===== config.mk =====
export PLATFORM = ihp-sg13g2
export DESIGN_NAME = mem_stage
export DESIGN_NICKNAME = d
export VERILOG_FILES = /design/src/rtl/mem_stage.sv
export SDC_FILE = /design/constraint.sdc
export NUM_CORES = 1
export LEC_CHECK = 0
export CAP_MARGIN = 40
export CORE_ASPECT_RATIO = 2
export CORE_MARGIN = 25
export CORE_UTILIZATION = 55
export CTS_BUF_LIST = sg13g2_buf_16
export CTS_CLUSTER_DIAMETER = 40
export CTS_CLUSTER_SIZE = 5
export DETAILED_ROUTE_END_ITERATION = 10
export DONT_BUFFER_PORTS = 1
export GPL_TIMING_DRIVEN = 0
export HOLD_SLACK_MARGIN = 0.03
export PLACE_DENSITY = 0.73
export SYNTH_ARGS = -nofsm -noshare
export SYNTH_HDL_FRONTEND = slang
export SYNTH_SLANG_ARGS = --single-unit

===== constraint.sdc =====
create_clock -name clk -period 3.35 [get_ports clk]
set_input_delay 0.67 -clock clk [delete_from_list [all_inputs] [get_ports clk]]
set_output_delay 0.67 -clock clk [all_outputs]
set_load 0.02 [all_outputs]

===== src/rtl/mem_stage.sv =====
// Memory-access stage: byte-lane steering, load extension, valid/ready data-memory
// handshake with stall and timeout abort, and the MEM/WB pipeline register.
module mem_stage #(
  parameter int TIMEOUT = 16
) (
  input  logic        clk,
  input  logic        rst,
  input  logic        ex_valid,
  input  logic [31:0] alu_result,
  input  logic [31:0] sd,
  input  logic        mem_read,
  input  logic        mem_write,
  input  logic [1:0]  mem_size,
  input  logic        mem_unsigned,
  input  logic [4:0]  rd,
  input  logic        reg_write,
  output logic        dmem_req,
  output logic        dmem_we,
  output logic [31:0] dmem_addr,
  output logic [3:0]  dmem_be,
  output logic [31:0] dmem_wdata,
  input  logic        dmem_ready,
  input  logic [31:0] dmem_rdata,
  output logic        mem_stall,
  output logic        wb_valid,
  output logic        wb_reg_write,
  output logic [4:0]  wb_rd,
  output logic [31:0] wb_data,
  output logic        wb_misalign,
  output logic        wb_bus_err
);

  localparam int CW = $clog2(TIMEOUT + 1);
  localparam logic [0:0] IDLE = 1'b0;
  localparam logic [0:0] WAIT = 1'b1;

  logic [0:0]    state_q, state_d;
  logic [CW-1:0] count_q, count_d;

  logic          wbValid_q, wbValid_d;
  logic          wbRegWrite_q, wbRegWrite_d;
  logic [4:0]    wbRd_q, wbRd_d;
  logic [31:0]   wbData_q, wbData_d;
  logic          wbMisalign_q, wbMisalign_d;
  logic          wbBusErr_q, wbBusErr_d;

  logic [1:0]    off;
  logic          memOp, misalign, alignedOp;
  logic          reqActive, timeoutHit, retireErr;
  logic [3:0]    laneBe;
  logic [31:0]   laneData, shifted, loadData;

  assign off       = alu_result[1:0];
  assign memOp     = ex_valid & (mem_read | mem_write);
  assign misalign  = (mem_size == 2'b11) | ((mem_size == 2'b01) & off[0]) |
                     ((mem_size == 2'b10) & (off != 2'b00));
  assign alignedOp = memOp & ~misalign;

  // Reset gates the request path so a pending access is dropped at once.
  assign reqActive  = rst & ((state_q == WAIT) | alignedOp);
  assign timeoutHit = (state_q == WAIT) & (count_q == CW'(TIMEOUT - 1));
  assign retireErr  = timeoutHit & ~dmem_ready;
  assign mem_stall  = reqActive & ~dmem_ready & ~timeoutHit;

  always_comb begin
    laneBe   = 4'b1111;
    laneData = sd;
    case (mem_size)
      2'b00: begin
        laneBe   = 4'b0001 << off;
        laneData = {4{sd[7:0]}};
      end
      2'b01: begin
        laneBe   = 4'b0011 << off;
        laneData = {2{sd[15:0]}};
      end
      default: ;
    endcase
  end

  assign dmem_req   = reqActive;
  assign dmem_we    = reqActive & mem_write;
  assign dmem_be    = reqActive ? laneBe : 4'b0000;
  assign dmem_addr  = {alu_result[31:2], 2'b00};
  assign dmem_wdata = laneData;

  always_comb begin
    shifted  = dmem_rdata >> {off, 3'b000};
    loadData = dmem_rdata;
    case (mem_size)
      2'b00:   loadData = {{24{~mem_unsigned & shifted[7]}}, shifted[7:0]};
      2'b01:   loadData = {{16{~mem_unsigned & shifted[15]}}, shifted[15:0]};
      default: ;
    endcase
  end

  always_comb begin
    state_d = state_q;
    count_d = count_q;
    case (state_q)
      IDLE: begin
        if (reqActive & ~dmem_ready) begin
          state_d = WAIT;
          count_d = CW'(1);
        end
      end
      default: begin
        if (dmem_ready | timeoutHit) begin
          state_d = IDLE;
          count_d = '0;
        end else begin
          count_d = count_q + CW'(1);
        end
      end
    endcase
  end

  // A stalled or empty slot enters MEM/WB as a bubble.
  always_comb begin
    wbValid_d    = 1'b0;
    wbRegWrite_d = 1'b0;
    wbRd_d       = '0;
    wbData_d     = '0;
    wbMisalign_d = 1'b0;
    wbBusErr_d   = 1'b0;
    if (ex_valid & ~mem_stall) begin
      wbValid_d    = 1'b1;
      wbMisalign_d = memOp & misalign;
      wbBusErr_d   = retireErr;
      wbRegWrite_d = reg_write & ~(memOp & misalign) & ~retireErr;
      wbRd_d       = rd;
      wbData_d     = (alignedOp & mem_read & dmem_ready) ? loadData : alu_result;
    end
  end

  always_ff @(posedge clk or negedge rst) begin
    if (!rst) begin
      state_q      <= IDLE;
      count_q      <= '0;
      wbValid_q    <= 1'b0;
      wbRegWrite_q <= 1'b0;
      wbRd_q       <= '0;
      wbData_q     <= '0;
      wbMisalign_q <= 1'b0;
      wbBusErr_q   <= 1'b0;
    end else begin
      state_q      <= state_d;
      count_q      <= count_d;
      wbValid_q    <= wbValid_d;
      wbRegWrite_q <= wbRegWrite_d;
      wbRd_q       <= wbRd_d;
      wbData_q     <= wbData_d;
      wbMisalign_q <= wbMisalign_d;
      wbBusErr_q   <= wbBusErr_d;
    end
  end

  assign wb_valid     = wbValid_q;
  assign wb_reg_write = wbRegWrite_q;
  assign wb_rd        = wbRd_q;
  assign wb_data      = wbData_q;
  assign wb_misalign  = wbMisalign_q;
  assign wb_bus_err   = wbBusErr_q;

endmodule


# ---- Yosys cells after proc, flatten, opt, wreduce, memory -nomap -nowiden
# Index checks and enable logic that the tools add are counted.
dict set report totals {
  regBits 47
  latch_bits 0
  ramBits 0
  romBits 0
  out_inout_bits 112
  wordCells 66
  memories 0
}
dict set report op_classes {
  n_addsub 1
  multipliers 0
  n_div 0
  order_cmp 0
  eq_ne 4
  n_shift 3
  mux 17
  n_bitwise 30
  reduce_logical 3
}
# op count
set ops {}
lappend ops {{case mux 32 bit (2 select lines)} 2}
lappend ops {{two-way mux 32 bit} 2}
lappend ops {{>> shifter 32 x 5 -> 16 bit} 1}
lappend ops {{two-way mux 5 bit} 4}
lappend ops {{AND 1 bit} 18}
lappend ops {{case mux 4 bit (2 select lines)} 1}
lappend ops {{two-way mux 1 bit} 7}
lappend ops {{NOT 1 bit} 7}
lappend ops {{adder 5 x 1 -> 5 bit (second input constant)} 1}
lappend ops {{equality test 5 x 4 -> 1 bit (second input constant)} 1}
lappend ops {{OR 1 bit} 5}
lappend ops {{equality test 2 bit (second input constant)} 2}
lappend ops {{two-way mux 4 bit} 1}
lappend ops {{nonzero test 2 bit} 2}
lappend ops {{<< shifter 1 x 2 -> 4 bit (first input constant)} 1}
lappend ops {{<< shifter 2 x 2 -> 4 bit (first input constant)} 1}
lappend ops {{equality test 2 x 1 -> 1 bit (second input constant)} 1}
lappend ops {{logical NOT 2 bit} 1}

# ---- Depth between registers and ports, before layout
# Gate-level depths: netlist of run 1.
dict set report depth {
  ltp_word 13
  mapped_depth 8
  depth_no_buf 6
}

# ---- Worst setup path after synthesis of run 1
# Ideal clock, no wire load.
dict set report synth_path {
  kind {input port to output port}
  startpoint {in mem_size[0]}
  endpoint {out dmem_we}
  arrival_ns 1.473
  setup_slack_ns 1.207
  stages 6
  path_cell_list {buf_8 > or3_2 > a21oi_2 > o21ai_1 > inv_1 > and2_1}
}
dict set report synth_via {
  elab_chain_cells 9
  word_cells_on_any_way 12
  cone_classes {eq/ne (3); bitwise (9)}
}
# item line
set synth_rtl {}
lappend synth_rtl {{start: declaration} 13} ;# input logic [1:0] mem_size,
lappend synth_rtl {{equality test 2 x 1 -> 1 bit} 55} ;# assign misalign = (mem_size == 2'b11) | ((mem_size == 2'b01) & off[0]) |
lappend synth_rtl {{AND 1 bit} 55}
lappend synth_rtl {{OR 1 bit} 55}
lappend synth_rtl {{OR 1 bit (*)} 55}
lappend synth_rtl {{NOT 1 bit (*)} 57} ;# assign alignedOp = memOp & ~misalign;
lappend synth_rtl {{AND 1 bit (*)} 57}
lappend synth_rtl {{OR 1 bit (*)} 60} ;# assign reqActive = rst & ((state_q == WAIT) | alignedOp);
lappend synth_rtl {{AND 1 bit (*)} 60}
lappend synth_rtl {{net dmem_req} 17} ;# output logic dmem_req,
lappend synth_rtl {{AND 1 bit (*)} 82} ;# assign dmem_we = reqActive & mem_write;
lappend synth_rtl {{end: declaration} 18} ;# output logic dmem_we,
# The timed path passes the listed nets; every way through them passes the cells marked *.

# ---- Final worst setup path of run 1
dict set report layout_path {
  startpoint {in mem_size[1]}
  endpoint {out dmem_be[2]}
}
dict set report layout_via {
  elab_chain_cells 9
  word_cells_on_any_way 14
  cone_classes {eq/ne (3); mux (2); bitwise (8); reduce/logical (1)}
}
# item line
set layout_rtl {}
lappend layout_rtl {{equality test 2 x 1 -> 1 bit} {55, 68}}
lappend layout_rtl {{AND 1 bit} 55}
lappend layout_rtl {{OR 1 bit (2 in a row)} 55}
lappend layout_rtl {{NOT 1 bit} 57}
lappend layout_rtl {{AND 1 bit} 57}
lappend layout_rtl {{OR 1 bit} 60}
lappend layout_rtl {{AND 1 bit} 60}
lappend layout_rtl {{two-way mux 4 bit (*)} 83} ;# assign dmem_be = reqActive ? laneBe : 4'b0000;
lappend layout_rtl {{end: declaration} 20} ;# output logic [3:0] dmem_be,
# Every way passes the cells marked *; elsewhere a longest branch is shown, timed or not.

==> metrics, run 1 <==
total power=roughly 0.0016 W; worst setup path class=in -> out; synth top area cells=dfrbpq_1, mux2_1, buf_1; Ys Warns=1; # diodes=0; # Taps=0; min cycle time layout=approximately 2.6 ns; combinational fraction of design power=roughly an eighth; worst slack at placement=between 0.7 and 0.8 ns; mapped cell area=5790 um^2; IO Port Bufs=0; Clock Latency Late Sink=around 0.16 ns; initial antenna violation count=0; Total Routing Usage GR=10.2%; CP Launch Type=input pin; cts bufs inserted=9; drt pass-1 iters=7; Synth Register Bits=47; top-count cell post-synth=buf_1; synthesized area per cell=14.5 um^2; Die X=about 120 um; status=finished clean; I/O pin cnt=223; Power Density=252 nW/um^2; die height=195 um; RSZ-0062 raised after global routing=no; Metal4 WL post-DR=between 800 and 900 um; FF-to-FF path depth=8; Setup Viol. Count Final=0; CORE AREA=roughly 10000 um^2; Rows=37; hpwl dp=15.9 mm; setup TNS=0 ns; total gr overflow=0; initial core utilization=a little under three fifths; Root Driver=buf_16; Critical Path Fanout Max=8; CTS tree=done; vias in the first global route=roughly 2.9k; Largest delay share family, worst path=buffers and inverters; # fillers=between 500 and 600; Cells after Synth=between 300 and 400; Psw=0.000325 W; reg2reg setup slack=about 1.7 ns; ys flop type=dfrbpq_1; cell taking the most area after synthesis=dfrbpq_1; clock slew at reported path FFs=around 0.020 ns; crit path max-delay cell type=buf_1; Worst Hold Launch=count_q[4]$_DFFE_PN0P_; share of the synthesized area in the top cell type=between 30% and 40%; synth unique cells=33; largest net degree at the start of global routing=51; fraction of layout cells with a size suffix above 1=about a tenth; CTS-repair resized insts=0; CTS H-tree depth=3; Routed WL=between 15 and 20 mm; Slew @ Worst Pin=0.509 ns; area delta synth->final=10.0%; gpl congestion=0.618; Sw Ratio=20.3%; Int Power=~0.0013 W; Max Slew Vio Count=0; critical path cell sequence=buf_4 > buf_1 > buf_1 > buf_1 > buf_1 > buf_1 > nor3_1 > nor2_1; reg2reg end=wb_data[23]$_DFF_PN0_; worst hold margin=0.323 ns; drt via density=approximately 6.9; pins over their fanout limit=0; most used cell, CP=buf_1; via count=a little under 3k; fmax=between 300 and 400 MHz; Tightest Hold Check Type=reg -> reg; CTS Hold Bufs=0; fin worst setup slack=between 0.7 and 0.8 ns; CP max stage delay=about 0.24 ns; wl on Metal2=~9.6 mm; worst vdd ir=around 0.0024 V; Post-synth top cells=buf_1, dfrbpq_1, a21oi_1; Max Used Layer=Metal4; first-pass GRT wire length=approximately 26 mm; Iteration-0 DRC Markers=about 290; Worst slew margin=around four fifths; Fin Clk Skew=~0.0032 ns; Worst Path Arrival=between 1.5 and 2 ns; Leakage=about 270 nW; WP buf/inv=6; drt drc=0; clock network fraction of design power=approximately a third; sequential share of power=between 50% and 60%; Worst Path Required=about 2.7 ns; Critical Path Sink Type=output pin; Fin. Hold Viols=0; Final #Nets=543; WL Metal3=slightly below 8 mm; fin cells=roughly 430; clk sink count=47; Maximum Capacitance Violations=0; Detail Route Antenna Nets=0; Max Buffers Root-to-Sink=2; period utilization=a little under 80%; die area=23900 um^2; end of the worst hold path=count_q[4]$_DFFE_PN0P_; Seq/Total Area, Yosys=roughly two fifths; post-CTS setup buffers=0; wire length per cell=between 40 and 50 um; placed insts=approximately 420; R2R Path Start=count_q[0]$_DFFE_PN0P_; hold depth=1
## logic make-up after synthesis
kind of cell / count (synthesis) / share of synthesized area [%]
AO/OA/AOI/OAI: 102 / 18.1
XOR/XNOR: 2 / 0.502
buffers and inverters: 80 / 12.1
flip-flops: 47 / 39.8
multiplexers: 21 / 6.58
other: 1 / 0.125
AND/OR/NAND/NOR: 145 / 22.9
## area by class of cell
type	instances	area, um^2	area share, %
timing repair buffer	22	160	2.51
tie	2	14.5	0.228
clock inverter	1	5.44	0.0855
buffer	65	611	9.60
sequential	47	2300	36.2
inverter	15	87.1	1.37
multi-input combinational	270	2780	43.6
clock buffer	9	408	6.41
## power by group through the flow
stage | clock network (W) | logic, W | registers [W]
floorplan | 0 | 0.000154 | 0.000850
global placement | 0 | 0.000184 | 0.000860
detailed placement | 0 | 0.000194 | 0.000861
CTS | 0.000560 | 0.000195 | 0.000856
global route | 0.000576 | 0.000213 | 0.000858
finish | 0.000555 | 0.000195 | 0.000855
## stage by stage
step | utilization, % | cell area [um^2]
floorplan | - | 5800
global placement | 57.5 | 5800
detailed placement | 59.1 | 5950
CTS | 63.2 | 6370
global route | 63.2 | 6370
finish | 63.2 | 6370
## layout by cell type (no fill, tap or decap), types with 16 or more instances in the layout
cell      instances
a21oi_1          39
a221oi_1         16
and2_1           21
buf_1            74
dfrbpq_1         47
mux2_1           21
nand2_1          24
nand2b_1         16
nor2_1           29
nor2b_1          17
o21ai_1          38
## registers in the layout, indices dropped and copies added, names as in the netlist
name and cells:
wb_bus_err 1, count_q 5, wb_rd 5, wb_misalign 1
wb_reg_write 1, state_q 1, wb_data 32, wb_valid 1
## per-layer routing
metal / up-vias / GRT usage, %
Metal3: 140 / 14.9
Metal5: - / 0
Metal2: 1388 / 26.9
Metal1: 1428 / -
Metal4: 0 / 0.303
## how the worst max path moves through the flow
stage / from / slack (ns) / to / cells past startpoint
2_1_floorplan: mem_size[0] / 1.21 / dmem_we / 6
3_3_place_gp: alu_result[1] / 0.97 / dmem_we / 6
3_5_place_dp: mem_size[1] / 0.76 / dmem_be[2] / 8
4_1_cts: mem_size[1] / 0.75 / dmem_be[2] / 8
5_1_grt: mem_size[1] / 0.63 / dmem_be[2] / 8
6_report: mem_size[1] / 0.74 / dmem_be[2] / 8
Note: power is estimated with default switching activity, not from simulation.
==> run 2, diff against run 1 <==
--- a/config.mk
+++ b/config.mk
@@ -5,6 +5,7 @@
 export SDC_FILE = /design/constraint.sdc
 export NUM_CORES = 1
 export LEC_CHECK = 0
+export ABC_AREA = 1
 export CAP_MARGIN = 40
 export CORE_ASPECT_RATIO = 2
 export CORE_MARGIN = 25
==> constraint.sdc (replaced) <==
create_clock -name clk -period 2.5 [get_ports clk]
set_input_delay 0.5 -clock clk [delete_from_list [all_inputs] [get_ports clk]]
set_output_delay 0.5 -clock clk [all_outputs]
set_load 0.02 [all_outputs]
==> run 2 against run 1 <==
Wire length grew 4.0%. Via count grew 16%. Sequential share of layout area shrank 3.0 points. Design area grew 8.9%. Combinational power grew 49%. Critical path depth shrank 1. Cell count grew 31%. Clock skew shrank 0.00069 ns. Flip-flop and latch count is the same. Total power grew 35%. Sequential power grew 33%. Die area grew 6.2%. Critical path type unchanged.
==> metrics, run 2 <==
status=finished clean; # diodes=0; drt drc=0; IO Port Bufs=0; Rows=39; clock slew at reported path FFs=about 0.020 ns; Metal4 WL post-DR=around 1.2 mm; total power=0.00216 W; Root Driver=buf_16; period utilization=92.1%; multi-input logic area=~3200 um^2; Final #Nets=slightly below 700; Critical Path Fanout Max=8; Maximum Capacitance Violations=0; die area=25400 um^2; synth top area cells=dfrbpq_1, nand2_1, nand3_1; R2R Path Start=count_q[0]$_DFFE_PN0P_; cell taking the most area after synthesis=dfrbpq_1; top-count cell post-synth=nand2_1; Slew @ Worst Pin=approximately 0.31 ns; fmax=between 400 and 500 MHz; crit path max-delay cell type=mux2_1; via count=3423; Max Used Layer=Metal4; Cells after Synth=between 500 and 600; CTS Hold Bufs=0; CTS-repair resized insts=0; hpwl dp=roughly 17 mm; pins over their fanout limit=0; synthesized area per cell=around 12 um^2; Worst slew margin=between 80% and 90%; Critical Path Stages=7; drt pass-1 iters=5; Fin. Hold Viols=0; Max Buffers Root-to-Sink=2; design area=6940 um^2; die height=202 um; area delta synth->final=9.64%; total gr overflow=0; FF-to-FF path depth=10; Setup Viol. Count Final=0; commonest cells after routing, fill and taps aside=nand2_1, buf_1, nor2_1; CTS H-tree depth=3; CP Launch Type=input pin; RSZ-0062 raised after global routing=no; min cycle time layout=2.30 ns; post-layout util=~62%; Clock Latency Late Sink=~0.16 ns; Worst Setup EP=dmem_wdata[23]; Worst Path Arrival=~1.8 ns; Largest delay share family, worst path=buffers and inverters; mapped cell area=about 6300 um^2; setup TNS=0 ns; fraction of layout cells with a size suffix above 1=under 10%; WL Metal3=7.97 mm; most used cell, CP=buf_1; WP buf/inv=6; I/O pin cnt=around 220; share of the synthesized area in the top cell type=around 36%; Ys Warns=1; critical path cell sequence=buf_4 > buf_1 > buf_1 > buf_1 > buf_2 > buf_1 > mux2_1; clk sink count=between 40 and 50; Placed Area=6520 um^2; reg2reg end=wb_data[9]$_DFF_PN0_; cts bufs inserted=9; initial core utilization=a little under three fifths; Sequential Area=2300 um^2; Iteration-0 DRC Markers=around 240; worst vdd ir=0.00198 V; Worst Path Required=around 2 ns; # Taps=0; Synth Register Bits=between 40 and 50; Seq/Total Area, Yosys=36.4%; worst hold margin=roughly 0.3 ns; Total Routing Usage GR=roughly a tenth; Worst Hold Launch=count_q[2]$_DFFE_PN0P_; worst setup path class=in -> out; Die X=between 100 and 150 um; max FFs per register=32; CORE AREA=11100 um^2; CTS tree=done; hold depth=2; largest net degree at the start of global routing=50; wire length per cell=33.5 um; vias in the first global route=3331; gpl congestion=0.644; CP max stage delay=0.27 ns; Detail Route Antenna Nets=0; post-CTS setup buffers=0; first-pass GRT wire length=between 20 and 30 mm; Max Slew Vio Count=0; CP Launch Point=mem_size[1]; most common cell after layout, fill and taps aside=nand2_1; synth unique cells=24; Leakage=293 nW; Power Density=between 300 and 400 nW/um^2; Tightest Hold Check Type=reg -> reg; Critical Path Sink Type=output pin; Fin Clk Skew=between 0.002 and 0.0025 ns; initial antenna violation count=0; drt via density=approximately 6.0; reg2reg setup slack=~1.0 ns; ys flop type=dfrbpq_1; wl on Metal2=9.80 mm; Post-synth top cells=nand2_1, nor2_1, dfrbpq_1; Routed WL=roughly 19 mm; # fillers=631
==> run 2: stage by stage <==
step,std cells,worst slack [ns]
final,566,0.198
after global routing,566,0.109
after CTS,566,0.202
after detailed placement,556,0.208
after global placement,530,0.469
after floorplan,530,0.705
==> run 2: worst min-delay path, stage by stage, from the launching register on <==
cell and delay, ns:
dfrbpq_1 0.17, nand3_1 0.04, nand2_1 0.05
==> run 2: metal layers <==
metal	vias to the layer above	track usage, %
Metal2	1546	26.0
Metal5	-	0
Metal1	1720	-
Metal4	0	0.950
Metal3	157	14.6
==> run 2: worst min-delay path by stage <==
stage | to | slack (ns)
after floorplan | count_q[2]$_DFFE_PN0P_ | 0.27
after global placement | count_q[2]$_DFFE_PN0P_ | 0.29
after detailed placement | count_q[2]$_DFFE_PN0P_ | 0.29
after CTS | count_q[2]$_DFFE_PN0P_ | 0.30
after global routing | count_q[2]$_DFFE_PN0P_ | 0.32
final | count_q[2]$_DFFE_PN0P_ | 0.30
==> run 2: where the power goes <==
group | switching [W] | total [W] | internal (W)
clock network | 0.000207 | 0.000730 | 0.000523
logic | 0.000181 | 0.000290 | 0.000109
registers | 0.0000501 | 0.00114 | 0.00109
==> run 2: area by class of cell <==
cell class / instances / share of cell area [%]
Timing Repair Buffer: 26 / 2.72
Inverter: 34 / 2.77
Tie cell: 2 / 0.209
Clock inverter: 1 / 0.0785
Sequential cell: 47 / 33.2
Multi-Input combinational cell: 379 / 46.0
Buffer: 68 / 9.16
Clock buffer: 9 / 5.89
==> run 2: kinds of logic (layout without fill, tap and decap cells) <==
family	count (synthesis)	after routing	synth area share, %
flops	47	47	36.4
other cells	1	2	0.115
compound gates	42	42	6.25
buf+inv	102	138	13.1
mux	8	8	2.29
simple gates	329	329	41.9
